This run uses the IHP SG13G2 PDK with a modified .lib file. The gates' delay, capacitance and power values were changed, so the results differ from those of the original IHP SG13G2. The other PDK files (.lef, .gds, wire RC) are unchanged.

==> src/rtl/decode_stage.sv <==
// RV32I decode stage: field extraction, immediate generation, instruction
// classification and illegal-encoding detection, registered behind a
// valid/ready handshake with an optional two-entry skid buffer.
module decode_stage #(
  parameter int XLEN    = 32,
  parameter bit SKID_EN = 1'b1
) (
  input  logic            clk_i,
  input  logic            rst_i,
  input  logic            flush_i,
  input  logic            in_valid_i,
  output logic            in_ready_o,
  input  logic [XLEN-1:0] pc_i,
  input  logic [31:0]     instr_i,
  output logic            out_valid_o,
  input  logic            out_ready_i,
  output logic [XLEN-1:0] pc_o,
  output logic [6:0]      opcode_o,
  output logic [4:0]      rd_o,
  output logic [4:0]      rs1_o,
  output logic [4:0]      rs2_o,
  output logic [2:0]      funct3_o,
  output logic [6:0]      funct7_o,
  output logic [XLEN-1:0] imm_o,
  output logic [2:0]      imm_type_o,
  output logic            rd_we_o,
  output logic            illegal_o
);

  localparam logic [6:0] OPC_LOAD   = 7'b0000011;
  localparam logic [6:0] OPC_MISC   = 7'b0001111;
  localparam logic [6:0] OPC_OPIMM  = 7'b0010011;
  localparam logic [6:0] OPC_AUIPC  = 7'b0010111;
  localparam logic [6:0] OPC_STORE  = 7'b0100011;
  localparam logic [6:0] OPC_OP     = 7'b0110011;
  localparam logic [6:0] OPC_LUI    = 7'b0110111;
  localparam logic [6:0] OPC_BRANCH = 7'b1100011;
  localparam logic [6:0] OPC_JALR   = 7'b1100111;
  localparam logic [6:0] OPC_JAL    = 7'b1101111;
  localparam logic [6:0] OPC_SYSTEM = 7'b1110011;

  localparam logic [2:0] IMM_I = 3'd0;
  localparam logic [2:0] IMM_S = 3'd1;
  localparam logic [2:0] IMM_B = 3'd2;
  localparam logic [2:0] IMM_U = 3'd3;
  localparam logic [2:0] IMM_J = 3'd4;

  typedef struct packed {
    logic [XLEN-1:0] pc;
    logic [6:0]      opcode;
    logic [4:0]      rd;
    logic [4:0]      rs1;
    logic [4:0]      rs2;
    logic [2:0]      funct3;
    logic [6:0]      funct7;
    logic [XLEN-1:0] imm;
    logic [2:0]      imm_type;
    logic            rd_we;
    logic            illegal;
  } dec_t;

  dec_t dec;
  dec_t out_q;
  logic out_v;
  logic in_fire;
  logic out_fire;
  logic sign;
  logic bad;
  logic writes;

  // Combinational decode of the incoming instruction word.
  always_comb begin
    dec          = '0;
    dec.pc       = pc_i;
    dec.opcode   = instr_i[6:0];
    dec.rd       = instr_i[11:7];
    dec.rs1      = instr_i[19:15];
    dec.rs2      = instr_i[24:20];
    dec.funct3   = instr_i[14:12];
    dec.funct7   = instr_i[31:25];
    sign         = instr_i[31];
    bad          = 1'b0;
    writes       = 1'b0;

    case (dec.opcode)
      OPC_STORE:           dec.imm_type = IMM_S;
      OPC_BRANCH:          dec.imm_type = IMM_B;
      OPC_LUI, OPC_AUIPC:  dec.imm_type = IMM_U;
      OPC_JAL:             dec.imm_type = IMM_J;
      default:             dec.imm_type = IMM_I;
    endcase

    case (dec.imm_type)
      IMM_S:   dec.imm = {{(XLEN-11){sign}}, instr_i[30:25], instr_i[11:7]};
      IMM_B:   dec.imm = {{(XLEN-12){sign}}, instr_i[7], instr_i[30:25], instr_i[11:8], 1'b0};
      IMM_U:   dec.imm = {{(XLEN-31){sign}}, instr_i[30:12], 12'b0};
      IMM_J:   dec.imm = {{(XLEN-20){sign}}, instr_i[19:12], instr_i[20], instr_i[30:21], 1'b0};
      default: dec.imm = {{(XLEN-11){sign}}, instr_i[30:20]};
    endcase

    case (dec.opcode)
      OPC_LUI, OPC_AUIPC, OPC_JAL: writes = 1'b1;
      OPC_MISC, OPC_SYSTEM:        writes = 1'b0;
      OPC_LOAD: begin
        writes = 1'b1;
        bad    = (dec.funct3 == 3'd3) || (dec.funct3 == 3'd6) || (dec.funct3 == 3'd7);
      end
      OPC_STORE:  bad = (dec.funct3 > 3'd2);
      OPC_BRANCH: bad = (dec.funct3 == 3'd2) || (dec.funct3 == 3'd3);
      OPC_JALR: begin
        writes = 1'b1;
        bad    = (dec.funct3 != 3'd0);
      end
      OPC_OP: begin
        writes = 1'b1;
        bad    = ((dec.funct7 != 7'h00) && (dec.funct7 != 7'h20)) ||
                 ((dec.funct7 == 7'h20) && (dec.funct3 != 3'd0) && (dec.funct3 != 3'd5));
      end
      OPC_OPIMM: begin
        writes = 1'b1;
        bad    = ((dec.funct3 == 3'd1) && (dec.funct7 != 7'h00)) ||
                 ((dec.funct3 == 3'd5) && (dec.funct7 != 7'h00) && (dec.funct7 != 7'h20));
      end
      default: bad = 1'b1;
    endcase

    dec.illegal = bad || (instr_i[1:0] != 2'b11);
    dec.rd_we   = writes && (dec.rd != 5'd0) && !dec.illegal;
  end

  assign in_fire  = in_valid_i && in_ready_o;
  assign out_fire = out_v && out_ready_i;

  generate
    if (SKID_EN) begin : g_skid
      dec_t skid_q;
      logic skid_v;

      // skid_v is a flop, so in_ready_o never depends on out_ready_i.
      assign in_ready_o = !skid_v;

      // Two-slot FIFO: OUT drives the outputs, SKID catches the beat accepted while OUT stalls.
      always_ff @(posedge clk_i) begin
        if (rst_i) begin
          out_v  <= 1'b0;
          out_q  <= '0;
          skid_v <= 1'b0;
          skid_q <= '0;
        end else if (flush_i) begin
          out_v  <= 1'b0;
          skid_v <= 1'b0;
        end else if (out_fire || !out_v) begin
          if (skid_v) begin
            out_q  <= skid_q;
            skid_v <= in_fire;
            if (in_fire) skid_q <= dec;
          end else begin
            out_v <= in_fire;
            if (in_fire) out_q <= dec;
          end
        end else if (in_fire) begin
          skid_v <= 1'b1;
          skid_q <= dec;
        end
      end
    end else begin : g_single
      assign in_ready_o = !out_v || out_ready_i;

      // Single output register; refilled in the same cycle it drains.
      always_ff @(posedge clk_i) begin
        if (rst_i) begin
          out_v <= 1'b0;
          out_q <= '0;
        end else if (flush_i) begin
          out_v <= 1'b0;
        end else if (in_fire) begin
          out_v <= 1'b1;
          out_q <= dec;
        end else if (out_fire) begin
          out_v <= 1'b0;
        end
      end
    end
  endgenerate

  assign out_valid_o = out_v;
  assign pc_o        = out_q.pc;
  assign opcode_o    = out_q.opcode;
  assign rd_o        = out_q.rd;
  assign rs1_o       = out_q.rs1;
  assign rs2_o       = out_q.rs2;
  assign funct3_o    = out_q.funct3;
  assign funct7_o    = out_q.funct7;
  assign imm_o       = out_q.imm;
  assign imm_type_o  = out_q.imm_type;
  assign rd_we_o     = out_q.rd_we;
  assign illegal_o   = out_q.illegal;

endmodule
==> config.mk <==
export PLATFORM = ihp-sg13g2
export DESIGN_NAME = decode_stage
export DESIGN_NICKNAME = d
export VERILOG_FILES = /design/src/rtl/decode_stage.sv
export SDC_FILE = /design/constraint.sdc
export NUM_CORES = 1
export LEC_CHECK = 0
export ABC_CLOCK_PERIOD_IN_PS = 1100
export BUFFER_PORTS_ARGS = -buffer_cell sg13g2_buf_2
export CORE_ASPECT_RATIO = 1.25
export CORE_MARGIN = 22
export CORE_UTILIZATION = 52
export DETAILED_ROUTE_END_ITERATION = 8
export GPL_ROUTABILITY_DRIVEN = 0
export GPL_TIMING_DRIVEN = 0
export LIB_FILES = /design/modified/sg13g2_stdcell_typ_1p20V_25C.lib
export PLACE_DENSITY = 0.88
export SETUP_SLACK_MARGIN = 0.4
export SLEW_MARGIN = 20
export SYNTH_ARGS = -nofsm -noshare
export SYNTH_HDL_FRONTEND = slang
export SYNTH_SLANG_ARGS = --single-unit
==> constraint.sdc <==
create_clock -name clk_i -period 1.1 [get_ports clk_i]
set_input_delay 0.11 -clock clk_i [delete_from_list [all_inputs] [get_ports clk_i]]
set_output_delay 0.11 -clock clk_i [all_outputs]
set_load 0.02 [all_outputs]
==> ihp-sg13g2_excerpts/config.mk <==
# Excerpt of ihp-sg13g2/config.mk
# A value set with ?= is a default, which the design's own settings replace.
export DONT_USE_CELLS += \
sg13g2_lgcp_1 \
sg13g2_sighold \
sg13g2_slgcp_1 \
sg13g2_dfrbp_2
export IO_PLACER_V ?= Metal2
export IO_PLACER_H ?= Metal3
export MIN_ROUTING_LAYER    ?= Metal2
export MAX_ROUTING_LAYER    ?= Metal5
==> ihp-sg13g2_excerpts/tech.lef <==
# Excerpt of ihp-sg13g2/lef/sg13g2_tech.lef
LAYER Metal1
  TYPE ROUTING ;
  DIRECTION HORIZONTAL ;
  PITCH 0.42 ;
  WIDTH 0.16 ;
END Metal1
LAYER Metal2
  TYPE ROUTING ;
  DIRECTION VERTICAL ;
  PITCH 0.48 ;
  WIDTH 0.20 ;
END Metal2
LAYER Metal3
  TYPE ROUTING ;
  DIRECTION HORIZONTAL ;
  PITCH 0.42 ;
  WIDTH 0.20 ;
END Metal3
LAYER Metal4
  TYPE ROUTING ;
  DIRECTION VERTICAL ;
  PITCH 0.48 ;
  WIDTH 0.20 ;
END Metal4
LAYER Metal5
  TYPE ROUTING ;
  DIRECTION HORIZONTAL ;
  PITCH 0.42 ;
  WIDTH 0.20 ;
END Metal5
# Excerpt of ihp-sg13g2/lef/sg13g2_stdcell.lef
SITE CoreSite
  CLASS CORE ;
  SIZE 0.48 BY 3.78 ;
END CoreSite
==> ihp-sg13g2_excerpts/setRC.tcl <==
# Excerpt of ihp-sg13g2/setRC.tcl
# Resistance in kohm and capacitance in pF, per um of wire. Final timing uses extracted values instead.
set_layer_rc -layer Metal2 -resistance 2.53519E-03 -capacitance 1.69121E-04
set_layer_rc -layer Metal3 -resistance 1.54329E-03 -capacitance 1.82832E-04
set_layer_rc -layer Metal4 -resistance 6.31424E-04 -capacitance 1.66454E-04
set_layer_rc -layer Metal5 -resistance 6.84051E-04 -capacitance 8.57431E-05
set_wire_rc -signal -resistance 2.07259E-03 -capacitance 1.73072E-04
set_wire_rc -clock -resistance 2.48603E-03 -capacitance 1.44812E-04
==> ihp-sg13g2_excerpts/modified/cells.lib <==
/* Modified .lib (not the original IHP SG13G2 values) */
/* Excerpt of the modified library that the flow read. Cells: for some kinds of gate, the type with
   the most instances after synthesis (run 1). Some cells of the worst setup path after layout (run
   1) are included. Some of that path's arcs have their delay table, with only the index points near
   the path's slews and loads. Where several tables fit an arc's edges, the slowest sets its delay;
   tables that set no delay on this path are left out. Further tables are examples, with their first
   few index points only. Everything else is left out. */
/* /design/modified/sg13g2_stdcell_typ_1p20V_25C.lib (modified) */
library (sg13g2_stdcell_typ_1p20V_25C) {
  delay_model : table_lookup;
  capacitive_load_unit (1,pf);
  leakage_power_unit : "1pW";
  time_unit : "1ns";
  voltage_unit : "1V";
  nom_voltage : 1.2;
  power_lut_template (POWER_7x7ds1) {
    variable_1 : input_transition_time;
    variable_2 : total_output_net_capacitance;
  }
  lu_table_template (TIMING_DELAY_7x7ds1) {
    variable_1 : input_net_transition;
    variable_2 : total_output_net_capacitance;
  }
  power_lut_template (passive_POWER_7x1ds1) {
    variable_1 : input_transition_time;
  }
  cell (sg13g2_a21oi_1) {
    area : 9.072;
    cell_leakage_power : 123.635;
    pin (Y) {
      direction : "output";
      function : "!((A1*A2)+B1)";
      timing () {
        related_pin : "A1";
        timing_sense : negative_unate;
        timing_type : combinational;
        cell_fall (TIMING_DELAY_7x7ds1) {
          index_1 ("0.3294, 0.6408");
          index_2 ("0.001, 0.0234");
          values ( \
            "0.140156, 0.33969", \
            "0.184228, 0.448824" \
          );
        }
      }
    }
    pin (A1) {
      direction : "input";
      capacitance : 0.00328517;
    }
    pin (A2) {
      direction : "input";
      capacitance : 0.00332394;
    }
    pin (B1) {
      direction : "input";
      capacitance : 0.00313734;
    }
  }
  cell (sg13g2_a22oi_1) {
    area : 10.8486;
    pin (Y) {
      direction : "output";
      function : "!((A1*A2)+(B1*B2))";
      timing () {
        related_pin : "B1";
        timing_sense : negative_unate;
        timing_type : combinational;
        when : "(A1 * !A2)";
        cell_rise (TIMING_DELAY_7x7ds1) {
          index_1 ("0.0186, 0.0966");
          index_2 ("0.0234, 0.039");
          values ( \
            "0.236606, 0.349357", \
            "0.281534, 0.394634" \
          );
        }
      }
    }
    pin (A1) {
      direction : "input";
      capacitance : 0.00338293;
    }
    pin (A2) {
      direction : "input";
      capacitance : 0.0033743;
    }
    pin (B1) {
      direction : "input";
      capacitance : 0.00331128;
    }
    pin (B2) {
      direction : "input";
      capacitance : 0.00328678;
    }
  }
  cell (sg13g2_and2_1) {
    area : 9.072;
    cell_leakage_power : 149.995;
    pin (X) {
      direction : "output";
      function : "(A*B)";
      timing () {
        related_pin : "A";
        timing_sense : positive_unate;
        timing_type : combinational;
        cell_rise (TIMING_DELAY_7x7ds1) {
          index_1 ("0.0186, 0.0966, 0.174");
          index_2 ("0.001, 0.0234");
          values ( \
            "0.0550269, 0.112118", \
            "0.0817444, 0.139643", \
            "0.0992771, 0.157862" \
          );
        }
      }
    }
    pin (A) {
      direction : "input";
      capacitance : 0.00195777;
    }
    pin (B) {
      direction : "input";
      capacitance : 0.00195281;
    }
  }
  cell (sg13g2_buf_1) {
    area : 7.2576;
    cell_leakage_power : 111.42;
    pin (X) {
      direction : "output";
      function : "A";
    }
    pin (A) {
      direction : "input";
      capacitance : 0.00221812;
    }
  }
  cell (sg13g2_buf_2) {
    area : 9.072;
    pin (X) {
      direction : "output";
      function : "A";
      timing () {
        related_pin : "A";
        timing_sense : positive_unate;
        timing_type : combinational;
        cell_rise (TIMING_DELAY_7x7ds1) {
          index_1 ("0.0186, 0.0966, 0.174, 0.3294");
          index_2 ("0.001, 0.0468, 0.078");
          values ( \
            "0.0532649, 0.119892, 0.161469", \
            "0.088833, 0.156487, 0.198018", \
            "0.111846, 0.180908, 0.222502", \
            "0.145152, 0.218231, 0.259149" \
          );
        }
        cell_fall (TIMING_DELAY_7x7ds1) {
          index_1 ("0.0186, 0.0966, 0.174");
          index_2 ("0.001, 0.0468, 0.078");
          values ( \
            "0.0579953, 0.11644, 0.149821", \
            "0.0924623, 0.152142, 0.185603", \
            "0.115123, 0.176612, 0.210219" \
          );
        }
      }
    }
    pin (A) {
      direction : "input";
      capacitance : 0.00256687;
    }
  }
  cell (sg13g2_buf_4) {
    area : 14.5152;
    pin (X) {
      direction : "output";
      function : "A";
      timing () {
        related_pin : "A";
        timing_sense : positive_unate;
        timing_type : combinational;
        cell_fall (TIMING_DELAY_7x7ds1) {
          index_1 ("0.0186, 0.0966, 0.174");
          index_2 ("0.001, 0.0936");
          values ( \
            "0.0593224, 0.120314", \
            "0.0948528, 0.156802", \
            "0.118299, 0.18223" \
          );
        }
      }
    }
    pin (A) {
      direction : "input";
      capacitance : 0.00362811;
    }
  }
  cell (sg13g2_dfrbpq_1) {
    area : 48.9888;
    cell_leakage_power : 311.415;
    pin (Q) {
      direction : "output";
      function : "IQ";
      timing () {
        related_pin : "CLK";
        timing_sense : non_unate;
        timing_type : rising_edge;
        cell_rise (TIMING_DELAY_7x7ds1) {
          index_1 ("0.0186, 0.0966, 0.174");
          index_2 ("0.001, 0.0234, 0.039");
          values ( \
            "0.17038, 0.241496, 0.28871", \
            "0.211332, 0.283075, 0.330416", \
            "0.239312, 0.310923, 0.358251" \
          );
        }
      }
    }
    pin (CLK) {
      direction : "input";
      capacitance : 0.00207726;
      internal_power () {
        rise_power (passive_POWER_7x1ds1) {
          index_1 ("0.0186, 0.0966");
          values ( \
            "0.0122619, 0.0118332" \
          );
        }
      }
    }
    pin (D) {
      direction : "input";
      capacitance : 0.00106471;
    }
    pin (RESET_B) {
      direction : "input";
      capacitance : 0.00381499;
    }
    ff (IQ,IQN) {
      clear : "RESET_B'";
      clocked_on : "CLK";
      next_state : "D";
    }
  }
  cell (sg13g2_inv_1) {
    area : 5.4432;
    cell_leakage_power : 59.853;
    pin (Y) {
      direction : "output";
      function : "!(A)";
      timing () {
        related_pin : "A";
        timing_sense : negative_unate;
        timing_type : combinational;
        cell_rise (TIMING_DELAY_7x7ds1) {
          index_1 ("0.0186, 0.0966, 0.174");
          index_2 ("0.001, 0.0234, 0.039");
          values ( \
            "0.0230325, 0.0950845, 0.143513", \
            "0.0446134, 0.142664, 0.193023", \
            "0.0553944, 0.180354, 0.236585" \
          );
        }
      }
    }
    pin (A) {
      direction : "input";
      capacitance : 0.00246601;
    }
  }
  cell (sg13g2_mux2_1) {
    area : 18.144;
    cell_leakage_power : 155.194;
    pin (X) {
      direction : "output";
      function : "(!S*A0)+(S*A1)";
      timing () {
        related_pin : "A0";
        timing_sense : positive_unate;
        timing_type : combinational;
        cell_rise (TIMING_DELAY_7x7ds1) {
          index_1 ("0.0186, 0.0966, 0.174");
          index_2 ("0.001, 0.0234, 0.039");
          values ( \
            "0.080873, 0.153164, 0.198604", \
            "0.117227, 0.189858, 0.235397", \
            "0.141965, 0.215511, 0.261196" \
          );
        }
      }
      internal_power () {
        related_pin : "S";
        rise_power (POWER_7x7ds1) {
          index_1 ("0.0186, 0.0966");
          index_2 ("0.001, 0.0234, 0.039");
          values ( \
            "0.0126167, 0.0131457, 0.013184", \
            "0.0124897, 0.012992, 0.0130731" \
          );
        }
      }
    }
    pin (A0) {
      direction : "input";
      capacitance : 0.00269713;
    }
    pin (A1) {
      direction : "input";
      capacitance : 0.00279807;
    }
    pin (S) {
      direction : "input";
      capacitance : 0.0048988;
    }
  }
  cell (sg13g2_nand2_1) {
    area : 7.2576;
    cell_leakage_power : 55.247;
    pin (Y) {
      direction : "output";
      function : "!(A*B)";
      timing () {
        related_pin : "A";
        timing_sense : negative_unate;
        timing_type : combinational;
        cell_rise (TIMING_DELAY_7x7ds1) {
          index_1 ("0.0186, 0.0966");
          index_2 ("0.001, 0.0234, 0.039");
          values ( \
            "0.0165841, 0.063408, 0.0949701", \
            "0.0319051, 0.0945445, 0.127232" \
          );
        }
      }
      internal_power () {
        related_pin : "B";
        rise_power (POWER_7x7ds1) {
          index_1 ("0.0186, 0.0966");
          index_2 ("0.001, 0.0234");
          values ( \
            "0.00205242, 0.00220766", \
            "0.00189191, 0.00206443" \
          );
        }
      }
    }
    pin (A) {
      direction : "input";
      capacitance : 0.00314566;
    }
    pin (B) {
      direction : "input";
      capacitance : 0.00324615;
    }
  }
  cell (sg13g2_nor2_1) {
    area : 7.2576;
    cell_leakage_power : 56.388;
    pin (Y) {
      direction : "output";
      function : "!(A+B)";
    }
    pin (A) {
      direction : "input";
      capacitance : 0.00228051;
    }
    pin (B) {
      direction : "input";
      capacitance : 0.00218929;
    }
  }
  cell (sg13g2_nor2_2) {
    area : 10.8864;
    pin (Y) {
      direction : "output";
      function : "!(A+B)";
      timing () {
        related_pin : "A";
        timing_sense : negative_unate;
        timing_type : combinational;
        cell_fall (TIMING_DELAY_7x7ds1) {
          index_1 ("0.0966, 0.174");
          index_2 ("0.001, 0.0234, 0.039");
          values ( \
            "0.0513344, 0.0965643, 0.119375", \
            "0.0662433, 0.125777, 0.154437" \
          );
        }
      }
    }
    pin (A) {
      direction : "input";
      capacitance : 0.00435249;
    }
    pin (B) {
      direction : "input";
      capacitance : 0.00420324;
    }
  }
  cell (sg13g2_nor4_1) {
    area : 10.8864;
    pin (Y) {
      direction : "output";
      function : "!(A+B+C+D)";
      timing () {
        related_pin : "A";
        timing_sense : negative_unate;
        timing_type : combinational;
        cell_rise (TIMING_DELAY_7x7ds1) {
          index_1 ("0.0186, 0.0966, 0.174");
          index_2 ("0.001, 0.0234");
          values ( \
            "0.121664, 0.401732", \
            "0.148219, 0.429107", \
            "0.165913, 0.449381" \
          );
        }
      }
    }
    pin (A) {
      direction : "input";
      capacitance : 0.00224006;
    }
    pin (B) {
      direction : "input";
      capacitance : 0.00225225;
    }
    pin (C) {
      direction : "input";
      capacitance : 0.00222925;
    }
    pin (D) {
      direction : "input";
      capacitance : 0.00212444;
    }
  }
  cell (sg13g2_o21ai_1) {
    area : 9.072;
    cell_leakage_power : 105.111;
    pin (Y) {
      direction : "output";
      function : "!((A1+A2)*B1)";
      timing () {
        related_pin : "A1";
        timing_sense : negative_unate;
        timing_type : combinational;
        cell_rise (TIMING_DELAY_7x7ds1) {
          index_1 ("0.0186, 0.0966");
          index_2 ("0.001, 0.0234");
          values ( \
            "0.0842203, 0.28177", \
            "0.120139, 0.3226" \
          );
        }
      }
    }
    pin (A1) {
      direction : "input";
      capacitance : 0.00289953;
    }
    pin (A2) {
      direction : "input";
      capacitance : 0.00287292;
    }
    pin (B1) {
      direction : "input";
      capacitance : 0.00276028;
    }
  }
  cell (sg13g2_or4_1) {
    area : 14.5152;
    cell_leakage_power : 114.18;
    pin (X) {
      direction : "output";
      function : "(A+B+C+D)";
      timing () {
        related_pin : "A";
        timing_sense : positive_unate;
        timing_type : combinational;
        cell_rise (TIMING_DELAY_7x7ds1) {
          index_1 ("0.0186, 0.0966, 0.174");
          index_2 ("0.001, 0.0234, 0.039");
          values ( \
            "0.0614705, 0.124844, 0.165052", \
            "0.100673, 0.163907, 0.204129", \
            "0.127763, 0.192121, 0.232197" \
          );
        }
      }
    }
    pin (A) {
      direction : "input";
      capacitance : 0.00207028;
    }
    pin (B) {
      direction : "input";
      capacitance : 0.00199772;
    }
    pin (C) {
      direction : "input";
      capacitance : 0.00197151;
    }
    pin (D) {
      direction : "input";
      capacitance : 0.00190583;
    }
  }
  cell (sg13g2_tiehi) {
    area : 7.2576;
    cell_leakage_power : 39.4849;
    pin (L_HI) {
      direction : "output";
      function : "1";
    }
  }
}
# results with the modified .lib
# Yosys cells after proc, flatten, opt, wreduce, memory -nomap -nowiden
# Cells that the tools add are included.
classes:
  muxes: 12
  n_lt_le_gt_ge: 1
  n_bitwise: 2
  reduce_logical: 32
  n_eq_ne: 26
op_table:
  columns: ["operator", "n"]
  rows:
  - ["2-to-1 mux 101 bit", 5]
  - ["case mux 31 bit (4 select lines)", 1]
  - ["== test 7 x 6 -> 1 bit, second input constant", 4]
  - ["== test 7 bit, second input constant", 4]
  - ["== test 7 x 5 -> 1 bit, second input constant", 2]
  - ["== test 3 x 2 -> 1 bit, second input constant", 4]
  - ["== test 3 bit, second input constant", 4]
  - ["case mux 3 bit (4 select lines)", 1]
  - ["logical AND 1 bit", 10]
  - ["== test 7 x 2 -> 1 bit, second input constant", 1]
  - ["== test 7 x 4 -> 1 bit, second input constant", 1]
  - ["logical OR 1 bit", 7]
  - ["inequality test 7 x 6 -> 1 bit, second input constant", 1]
  - ["case mux 1 bit (7 select lines)", 1]
  - ["nonzero test 7 bit", 1]
  - ["OR reduction 7 bit", 1]
  - ["== test 3 x 1 -> 1 bit, second input constant", 2]
  - ["nonzero test 5 bit", 1]
  - ["OR reduction 5 bit", 1]
  - ["2-to-1 mux 1 bit", 4]
  - ["inequality test 2 bit, second input constant", 2]
  - ["AND reduction 2 bit", 2]
  - ["nonzero test 2 bit", 2]
  - ["OR reduction 2 bit", 2]
  - ["other kinds (6)", 9]
totals:
  word_cells: 97
  out_inout_bits: 103
  reg_bits: 204
  input_bits: 69

# Logic depth before layout (Yosys ltp)
# Gate-level depths: netlist (run 1).
depth:
  word_depth: 11
  mapped_depth: 8
  mapped_depth_nobuf: 5

# Least setup slack after synthesis (run 1)
# OpenSTA, ideal clock, no wires.
synth_path:
  path_type: "register to register"
  from: "reg out_v, in the netlist out_valid_o"
  to: "reg out_q, in the netlist imm_type_o[0]"
  t_arrival_ps: 926
  setup_time_ps: 145
  slack_ps: 28
  synth_period_minus_slack_ps: 1072
  required_time_ps: 955
  path_buffers: 3
  stages_incl_launch_ff: 8
  cell_sequence: "dfrbpq_1 nor2b_1 or3_1 buf_2 buf_2 buf_1 nand3_1 o21ai_1"
synth_between:
  elab_chain_cells: 3
  word_cells_on_any_way: 4
  classes_between: "reduce/logical (4)"
synth_rtl:
  columns: ["item", "line", "rtl"]
  rows:
  - ["from (decl)", "64", "logic out_v;"]
  - ["from (signal assigned)", "158", "out_v <= in_fire;"]
  - ["logical AND 1 bit or zero test 1 bit (tied branches)", "132, 152", null]
  - ["logical OR 1 bit (*)", "152", "end else if (out_fire || !out_v) begin"]
  - ["AND reduction 3 bit (no line) (*)", null, null]
  - ["to (signal assigned)", "154", "out_q <= skid_q;"]
  - ["to (decl)", "63", "dec_t out_q;"]
# Mark *: on every way between the ends. The rest lies on a longest branch, timed or not.
# A chain may end at the register's enable or synchronous reset.

# Final worst setup path (run 1)
layout_path:
  from: "in instr_i[2]"
  to: "reg g_skid.skid_q[8] (netlist name)"
layout_between:
  elab_chain_cells: 8
  word_cells_on_any_way: 15
  classes_between: "eq/ne (9); mux (5); reduce/logical (1)"
layout_rtl:
  columns: ["item", "line", "rtl"]
  rows:
  - ["from (decl)", "14", "input logic [31:0] instr_i,"]
  - ["== test 7 x 6 -> 1 bit or == test 7 x 5 -> 1 bit (tied branches)", "85", "case (dec.opcode)"]
  - ["OR reduction 2 bit", "85", null]
  - ["case mux 3 bit (4 select lines) (*)", "85", null]
  - ["== test 3 bit (tied with other cells)", "93", "case (dec.imm_type)"]
  - ["case mux 31 bit (4 select lines) (*)", "93", null]
  - ["2-to-1 mux 101 bit (*)", "156, 161", null]
  - ["2-to-1 mux 101 bit", "153", "if (skid_v) begin"]
  - ["2-to-1 mux 101 bit (*)", "152", null]
  - ["to (signal assigned)", "148", "skid_q <= '0;"]
  - ["to (signal assigned)", "156", "if (in_fire) skid_q <= dec;"]
  - ["to (signal assigned)", "163", "skid_q <= dec;"]
  - ["to (decl)", "136", "dec_t skid_q;"]
# Mark *: on every way between the ends. The rest lies on a longest branch, timed or not. The select of a mux whose other input is x is not followed.

# The excerpt's cells in the synthesized netlist (run 1)
synth_cells_by_type:
  columns: ["lib_cell", "n", "area_um2"]
  rows:
  - ["dfrbpq_1", 202, 9895.7]
  - ["nand2_1", 176, 1277.3]
  - ["nor2_1", 168, 1219.3]
  - ["a21oi_1", 108, 979.8]
  - ["buf_1", 82, 595.1]
  - ["o21ai_1", 73, 662.3]
  - ["mux2_1", 71, 1288.2]
  - ["and2_1", 24, 217.7]
  - ["buf_2", 16, 145.2]
  - ["inv_1", 15, 81.6]
  - ["a22oi_1", 8, 86.8]
  - ["nor4_1", 5, 54.4]
  - ["or4_1", 4, 58.1]
  - ["buf_4", 3, 43.5]
  - ["nor2_2", 2, 21.8]
  - ["tiehi", 1, 7.3]
  - ["types not in the excerpt (13)", 182, 1799.9]
  - ["all cells", 1140, 18434.0]

# Cell delays on the worst setup path of the routed design (run 1)
# Extracted parasitics: loads include the wires, and delays are computed at the effective capacitance, not at the whole load.
layout_launch:
  path_type: "input to register"
  port_arrival_ns: 0.1100
layout_arcs:
  columns: ["lib_cell", "arc", "edge_in_out", "wire_delay_in_ns", "input_slew_ns", "load_pF", "arc_delay_ns", "t_out_ns"]
  rows:
  - ["buf_2", "A->X", "fall->fall", 0.0004, 0.0009, 0.0140, 0.0666, 0.1770]
  - ["buf_4", "A->X", "fall->fall", 0.0002, 0.0313, 0.0164, 0.0752, 0.2524]
  - ["buf_2", "A->X", "fall->fall", 0.0000, 0.0259, 0.0497, 0.1225, 0.3749]
  - ["nor4_1", "A->Y", "fall->rise", 0.0004, 0.0807, 0.0101, 0.2567, 0.6320]
  - ["buf_2", "A->X", "rise->rise", 0.0002, 0.2354, 0.0274, 0.1654, 0.7976]
  - ["buf_2", "A->X", "rise->rise", 0.0009, 0.0672, 0.0509, 0.1474, 0.9459]
  - ["nor2_2", "A->Y", "rise->fall", 0.0015, 0.1050, 0.0301, 0.1094, 1.0568]
  - ["a22oi_1", "B1->Y", "fall->rise", 0.0009, 0.0748, 0.0298, 0.3146, 1.3723]
  - ["a21oi_1", "A1->Y", "rise->fall", 0.0011, 0.3458, 0.0055, 0.1831, 1.5565]
layout_capture:
  t_arrival_ns: 1.5566
  required_time_ns: 1.2330
  slack_ns: -0.3235

# results with the modified .lib
==> results of run 1 <==
==> per-stage QoR <==
| step | power, mW | cells | utilization [%] |
|---|---|---|---|
| after global routing | 21.4 | 1831 | 95.0 |
| after CTS | 19.8 | 1697 | 83.7 |
| final | 21.2 | 1831 | 95.0 |
| after floorplan | 12.5 | 1341 | - |
| after global placement | 12.9 | 1500 | 64.9 |
| after detailed placement | 13.0 | 1590 | 66.7 |
==> routing by layer <==
layer   wire length (um)  vias up  track usage, %
Metal1                 -     5177               -
Metal2             38200     6662            43.2
Metal3             29500     1869            20.0
Metal4             19400      112            4.41
Metal5               546        -               0
==> cells in the mapped netlist <==
cell      number  area [um2]
a221oi_1       2        29.0
buf_1         82         595
a22oi_1        8        86.8
a21o_1         5        63.5
nand4_1        7        76.2
buf_4          3        43.5
nor2_2         2        21.8
and2_1        24         218
mux2_1        71        1290
nand3b_1       2        25.4
inv_2          1        7.26
nor2b_1        5        45.4
buf_8          5         118
a21oi_1      108         980
nand2b_1      14         127
nand3_1       32         290
or3_1          2        25.4
tiehi          1        7.26
or4_1          4        58.1
nor4_1         5        54.4
or2_1          4        36.3
and3_1         6        76.2
inv_1         15        81.6
dfrbpq_1     202        9900
o21ai_1       73         662
nand2_1      176        1280
buf_2         16         145
nor2_1       168        1220
nor3_1        97         880
==> worst register-to-register path: stages, from the launching register on <==
cell and delay [ns]:
dfrbpq_2 0.21, nor2b_2 0.11, nor3_2 0.16, buf_8 0.12, buf_16 0.08, nand2_2 0.07, a21o_1 0.20, buf_8 0.10
o21ai_1 0.18
==> final cells by class <==
type | instances | area share [%]
Inverter | 16 | 0.361
Clock inverter | 1 | 0.0328
Sequential cell | 202 | 30.4
Multi-Input combinational cell | 815 | 28.1
Clock buffer | 33 | 4.18
Tie cell | 202 | 4.42
Buffer | 106 | 7.78
Timing Repair Buffer | 456 | 24.7
==> worst paths after layout <==
kind	start	end	slack [ns]	cells past startpoint
max reg2reg	out_valid_o$_SDFFE_PP0P_	imm_o[12]$_SDFFE_PP0P_	-0.31	8
min	instr_i[25]	g_skid.skid_q[37]$_SDFFE_PP0P_	0.008	3
min reg2reg	g_skid.skid_q[31]$_SDFFE_PP0P_	g_skid.skid_q[31]$_SDFFE_PP0P_	0.34	2
max	instr_i[2]	g_skid.skid_q[8]$_SDFFE_PP0P_	-0.32	9
==> flip-flops by register name, summed over array words and instances, names as in the netlist <==
signal and flops:
funct3_o 3, funct7_o 7, g_skid.skid_q 100, g_skid.skid_v 1, illegal_o 1, imm_o 31
imm_type_o 3, opcode_o 7, out_valid_o 1, pc_o 32, rd_o 5, rd_we_o 1
rs1_o 5, rs2_o 5
==> repair_timing <==
| item | in CTS | in global routing |
|---|---|---|
| setup buffers | 53 | 131 |
| hold buffers | 20 | 3 |
| pin swaps | 185 | 62 |
| endpoints found under the hold margin | 21 | 3 |
| gates resized for setup | 500 | 362 |
| endpoints found under the setup margin | 291 | 305 |
==> where the power goes <==
group	switching, mW	internal, mW
registers	0.158	11.5
logic	1.32	1.62
clock network	2.31	4.35
total	3.79	17.4
==> logic make-up after synthesis <==
kind of cell | synth area share, %
simple gates | 24.0
flops | 53.7
compound gates | 9.88
buf+inv | 5.37
mux | 6.99
other cells | 0.0394
==> flow_summary.toml, run 1 <==
[run_status]
outcome = "finished, violations left"
violations = "setup timing"

[critical_path]
max_stage_delay_ns = 0.31
worstSetupStartpointType = "input port"
cp-end-kind = "flip-flop"
critical_path_required_ns = 1.23
cp_max_fo = 8
crit_type = "input port to flip-flop"
path_delay_family = "buffers and inverters"
crit_buf_inv = 5
crit_path_frequent_cell = "buf_2"
critical_path_arrival_ns = 1.56
path_cells = "buf_2, buf_4, buf_2, nor4_1, buf_2, buf_2, nor2_2, a22oi_1, a21oi_1"
cpMaxStageDelayCell = "a22oi_1"

[yosys]
avgSynthCellArea_um2 = 16.2
synth-seq-area-share_pct = 53.7
synth_cell_types = 29
ys_ff_latch = 202
postSynthCellCount = 1140
synthesis.area_um2 = 18400
yosysWarnings = 1

[cts]
cts_tree = "done"
cts_buffers = 31
cts_sinks = 202
htreeDepth = 2
cts-root-buf = "buf_8"
ctsLongestPathBuffers = 3
clock_latency_ns = 0.30
cts.clk_slew.worst_paths_ns = 0.03

[drt]
vias = 13800
avgRoutedWirePerCell_um = 47.9
routed_via_density = 7.55
firstDrtPassIters = 5
drt_iter0_markers = 1761
antenna_left = 0
drt_wl_total_mm = 87.7
drc_errors = 0

[floorplan]
tap_cells = 0
die_h_um = 255
rows = 55
die_area_um2 = 54100
io_pins = 172
start_util_pct = 52.8
coreArea_um2 = 34900
die_w_um = 212

[global_routing]
grt_max_degree = 9
gr-total-overflow = 0
antenna_found_initial = 0
grt_pass1_vias = 11300
grt_usage_pct = 16.1
grt_pass1_wl_mm = 96.0

[final_layout]
final_area_um2 = 33200
layout_commonest_cell = "tiehi"
multi_input_area_um2 = 9320
diodes = 0
nets = 1899
seq_area_um2 = 10100
syn_to_final_growth_pct = 80.0
fillers = 503
layout_common_cells = "202 x tiehi, 165 x buf_1, 163 x buf_8"
layout-drive-gt1-share_pct = 47.8

[timing]
slew_headroom_pct = 83.7
setup_viol = 200
skew_ns = 0.00900
finalCritPeriodShare_pct = 129
hold_ws_ns = 0.00842
setup_tns_ns = -35.29
fmax_ghz = 0.702
setup_slack_ns = -0.324
finalHoldViolCount = 0
tightest_slew_ns = 0.408
rsz0062_at_grt = "yes"
finalCriticalPeriod_ns = 1.42
drv_slew = 0
drv_fanout = 0

[pwr]
vdd_drop_max_uv = 24800
p_leak_nw = 543
p_per_area_nw_per_um2 = 640

[place]
place_hpwl_mm = 38.6
placed_cell_area_um2 = 23300
pre_cts_ws_ns = -0.714
io_buffer_count = 159

[flow_run]
max-cap-violations = 0

[worst_hold_path]
hold_path.class = "input port to flip-flop"
Power figures use the tool's default switching activity.
==> run 2: changes to the inputs <==
Settings changed: CORE_MARGIN 22 to 20, HOLD_SLACK_MARGIN set to 0.06.
# results with the modified .lib
==> run 2 against run 1 <==
  * The flow still finishes with violations (setup timing)
  * Non-clock buffer count is 4 higher
  * Critical endpoint is now illegal_o$_SDFFE_PP0P_
  * Sequential cell count stayed put
  * Via count fell by 0.69%
  * First-iteration DRC count increased by 15%
  * Largest cell class unchanged
  * Combinational power is 2% lower
==> flow_summary.toml, run 2 (same netlist as run 1, synthesis figures left out) <==
[run_status]
outcome = "finished, violations left"
violations = "setup timing"

[critical_path]
crit_type = "input port to flip-flop"
cpMaxStageDelayCell = "o21ai_1"
path_cells = "buf_16, buf_1, nand2b_1, o21ai_1, o21ai_1, a21oi_2, a221oi_1"
worstSetupStartpointType = "input port"
crit_buf_inv = 2
critical_path_arrival_ns = 1.55
path_delay_family = "compound AO/OA/AOI/OAI gates"
cp-end-kind = "flip-flop"
crit_path_frequent_cell = "o21ai_1"
critical_path_required_ns = 1.20
cp_max_fo = 8
max_stage_delay_ns = 0.41

[final_layout]
largest_reg_flops = 100
syn_to_final_growth_pct = 77.1
layout_common_cells = "202 x tiehi, 163 x buf_8, 158 x buf_1"
nets = 1903
fillers = 505
layout-drive-gt1-share_pct = 45.7
layout_commonest_cell = "tiehi"
diodes = 0
finish.utilization_pct = 95.2
top_register = "g_skid.skid_q"

[pwr]
seqPwrFrac_pct = 54.8
combPwrFrac_pct = 13.7
clkPwrFrac_pct = 31.5
total_power_mw = 21.2
power.internal_mw = 17.4
switchingPower_mw = 3.81
p_leak_nw = 516
switching_share_pct = 18.0
p_per_area_nw_per_um2 = 649
vdd_drop_max_uv = 11400

[floorplan]
tap_cells = 0
start_util_pct = 53.8
die_area_um2 = 52200
die_h_um = 251
die_w_um = 208
io_pins = 172
rows = 54
coreArea_um2 = 34300

[global_routing]
antenna_found_initial = 0
grt_pass1_vias = 12100
gr-total-overflow = 0
grt_max_degree = 9
grt_pass1_wl_mm = 104
grt_usage_pct = 18.2

[place]
place_hpwl_mm = 38.2
io_buffer_count = 159

[drt]
drc_errors = 0
drt_iter0_markers = 2027
firstDrtPassIters = 7
routed_via_density = 7.48
antenna_left = 0
drt_wl_total_mm = 88.9
avgRoutedWirePerCell_um = 48.5
vias = 13700

[timing]
tightest_slew_ns = 0.385
finalHoldViolCount = 0
drv_slew = 0
fmax_ghz = 0.690
skew_ns = 0.00777
hold_ws_ns = 0.117
slew_headroom_pct = 84.6
setup_viol = 198
finalCriticalPeriod_ns = 1.45
rsz0062_at_grt = "yes"
setup_slack_ns = -0.350
finalCritPeriodShare_pct = 132
setup_tns_ns = -18.39
drv_fanout = 0

[cts]
cts_tree = "done"
htreeDepth = 2
ctsLongestPathBuffers = 3
cts_buffers = 31
clock_latency_ns = 0.30
cts-root-buf = "buf_8"
cts.clk_slew.worst_paths_ns = 0.03
cts_sinks = 202

[flow_run]
max-cap-violations = 0

[worst_hold_path]
hold_path.class = "input port to flip-flop"
==> run 2: path summary, 6_finish.rpt <==
check	slack, ns	depth (start not counted)	to	start
max	-0.35	7	illegal_o$_SDFFE_PP0P_	instr_i[5]
min	0.12	4	imm_o[6]$_SDFFE_PP0P_	instr_i[26]
max reg2reg	-0.26	8	imm_o[15]$_SDFFE_PP0P_	out_valid_o$_SDFFE_PP0P_
min reg2reg	0.33	2	g_skid.skid_q[30]$_SDFFE_PP0P_	g_skid.skid_q[30]$_SDFFE_PP0P_
==> run 2: timing repair <==
action                                 4_1_cts  5_1_grt
endpoints found under the hold margin       60        0
hold buffers                                56        0
setup buffers                               84       71
gates resized for setup                    563      212
setup endpoints to repair                  289      305
pin swaps                                  180       79
==> run 2: per-layer routing <==
metal | GRT usage (%) | part of all wire, % | wire length (um)
Metal3 | 22.2 | 34 | 30200
Metal4 | 6.67 | 21 | 19100
Metal2 | 47.4 | 44 | 39100
Metal5 | 0.143 | 0.57 | 507
==> run 2: metrics by stage <==
stage	instances	setup slack, ns	area [um2]
3_5_place_dp	1590	-0.746	23300
4_1_cts	1764	-0.0301	30500
3_3_place_gp	1500	-0.192	22700
2_1_floorplan	1341	0.0562	21200
5_1_grt	1835	-0.331	32600
6_report	1835	-0.350	32600
==> run 2: power by group through the flow <==
stage | clock network (mW) | registers (mW) | logic, mW
floorplan | 0 | 11.7 | 0.787
global route | 6.79 | 11.6 | 2.97
CTS | 6.33 | 11.5 | 2.16
finish | 6.68 | 11.6 | 2.89
detailed placement | 0 | 11.6 | 1.49
global placement | 0 | 11.5 | 1.38
==> run 2: cell type report <==
| cell class | instances | area, um2 | area share [%] |
|---|---|---|---|
| Buffer | 106 | 2490 | 7.62 |
| Clock buffer | 33 | 1390 | 4.25 |
| Clock inverter | 1 | 10.9 | 0.0333 |
| Inverter | 16 | 120 | 0.367 |
| Multi-Input combinational cell | 815 | 9330 | 28.6 |
| Sequential cell | 202 | 10100 | 30.8 |
| Tie cell | 202 | 1470 | 4.49 |
| Timing Repair Buffer | 460 | 7770 | 23.8 |
==> run 2: tightest hold or removal path: stages <==
cell	delay, ns
buf_8	0.06
nand3_1	0.04
and3_1	0.12
nor3_2	0.03
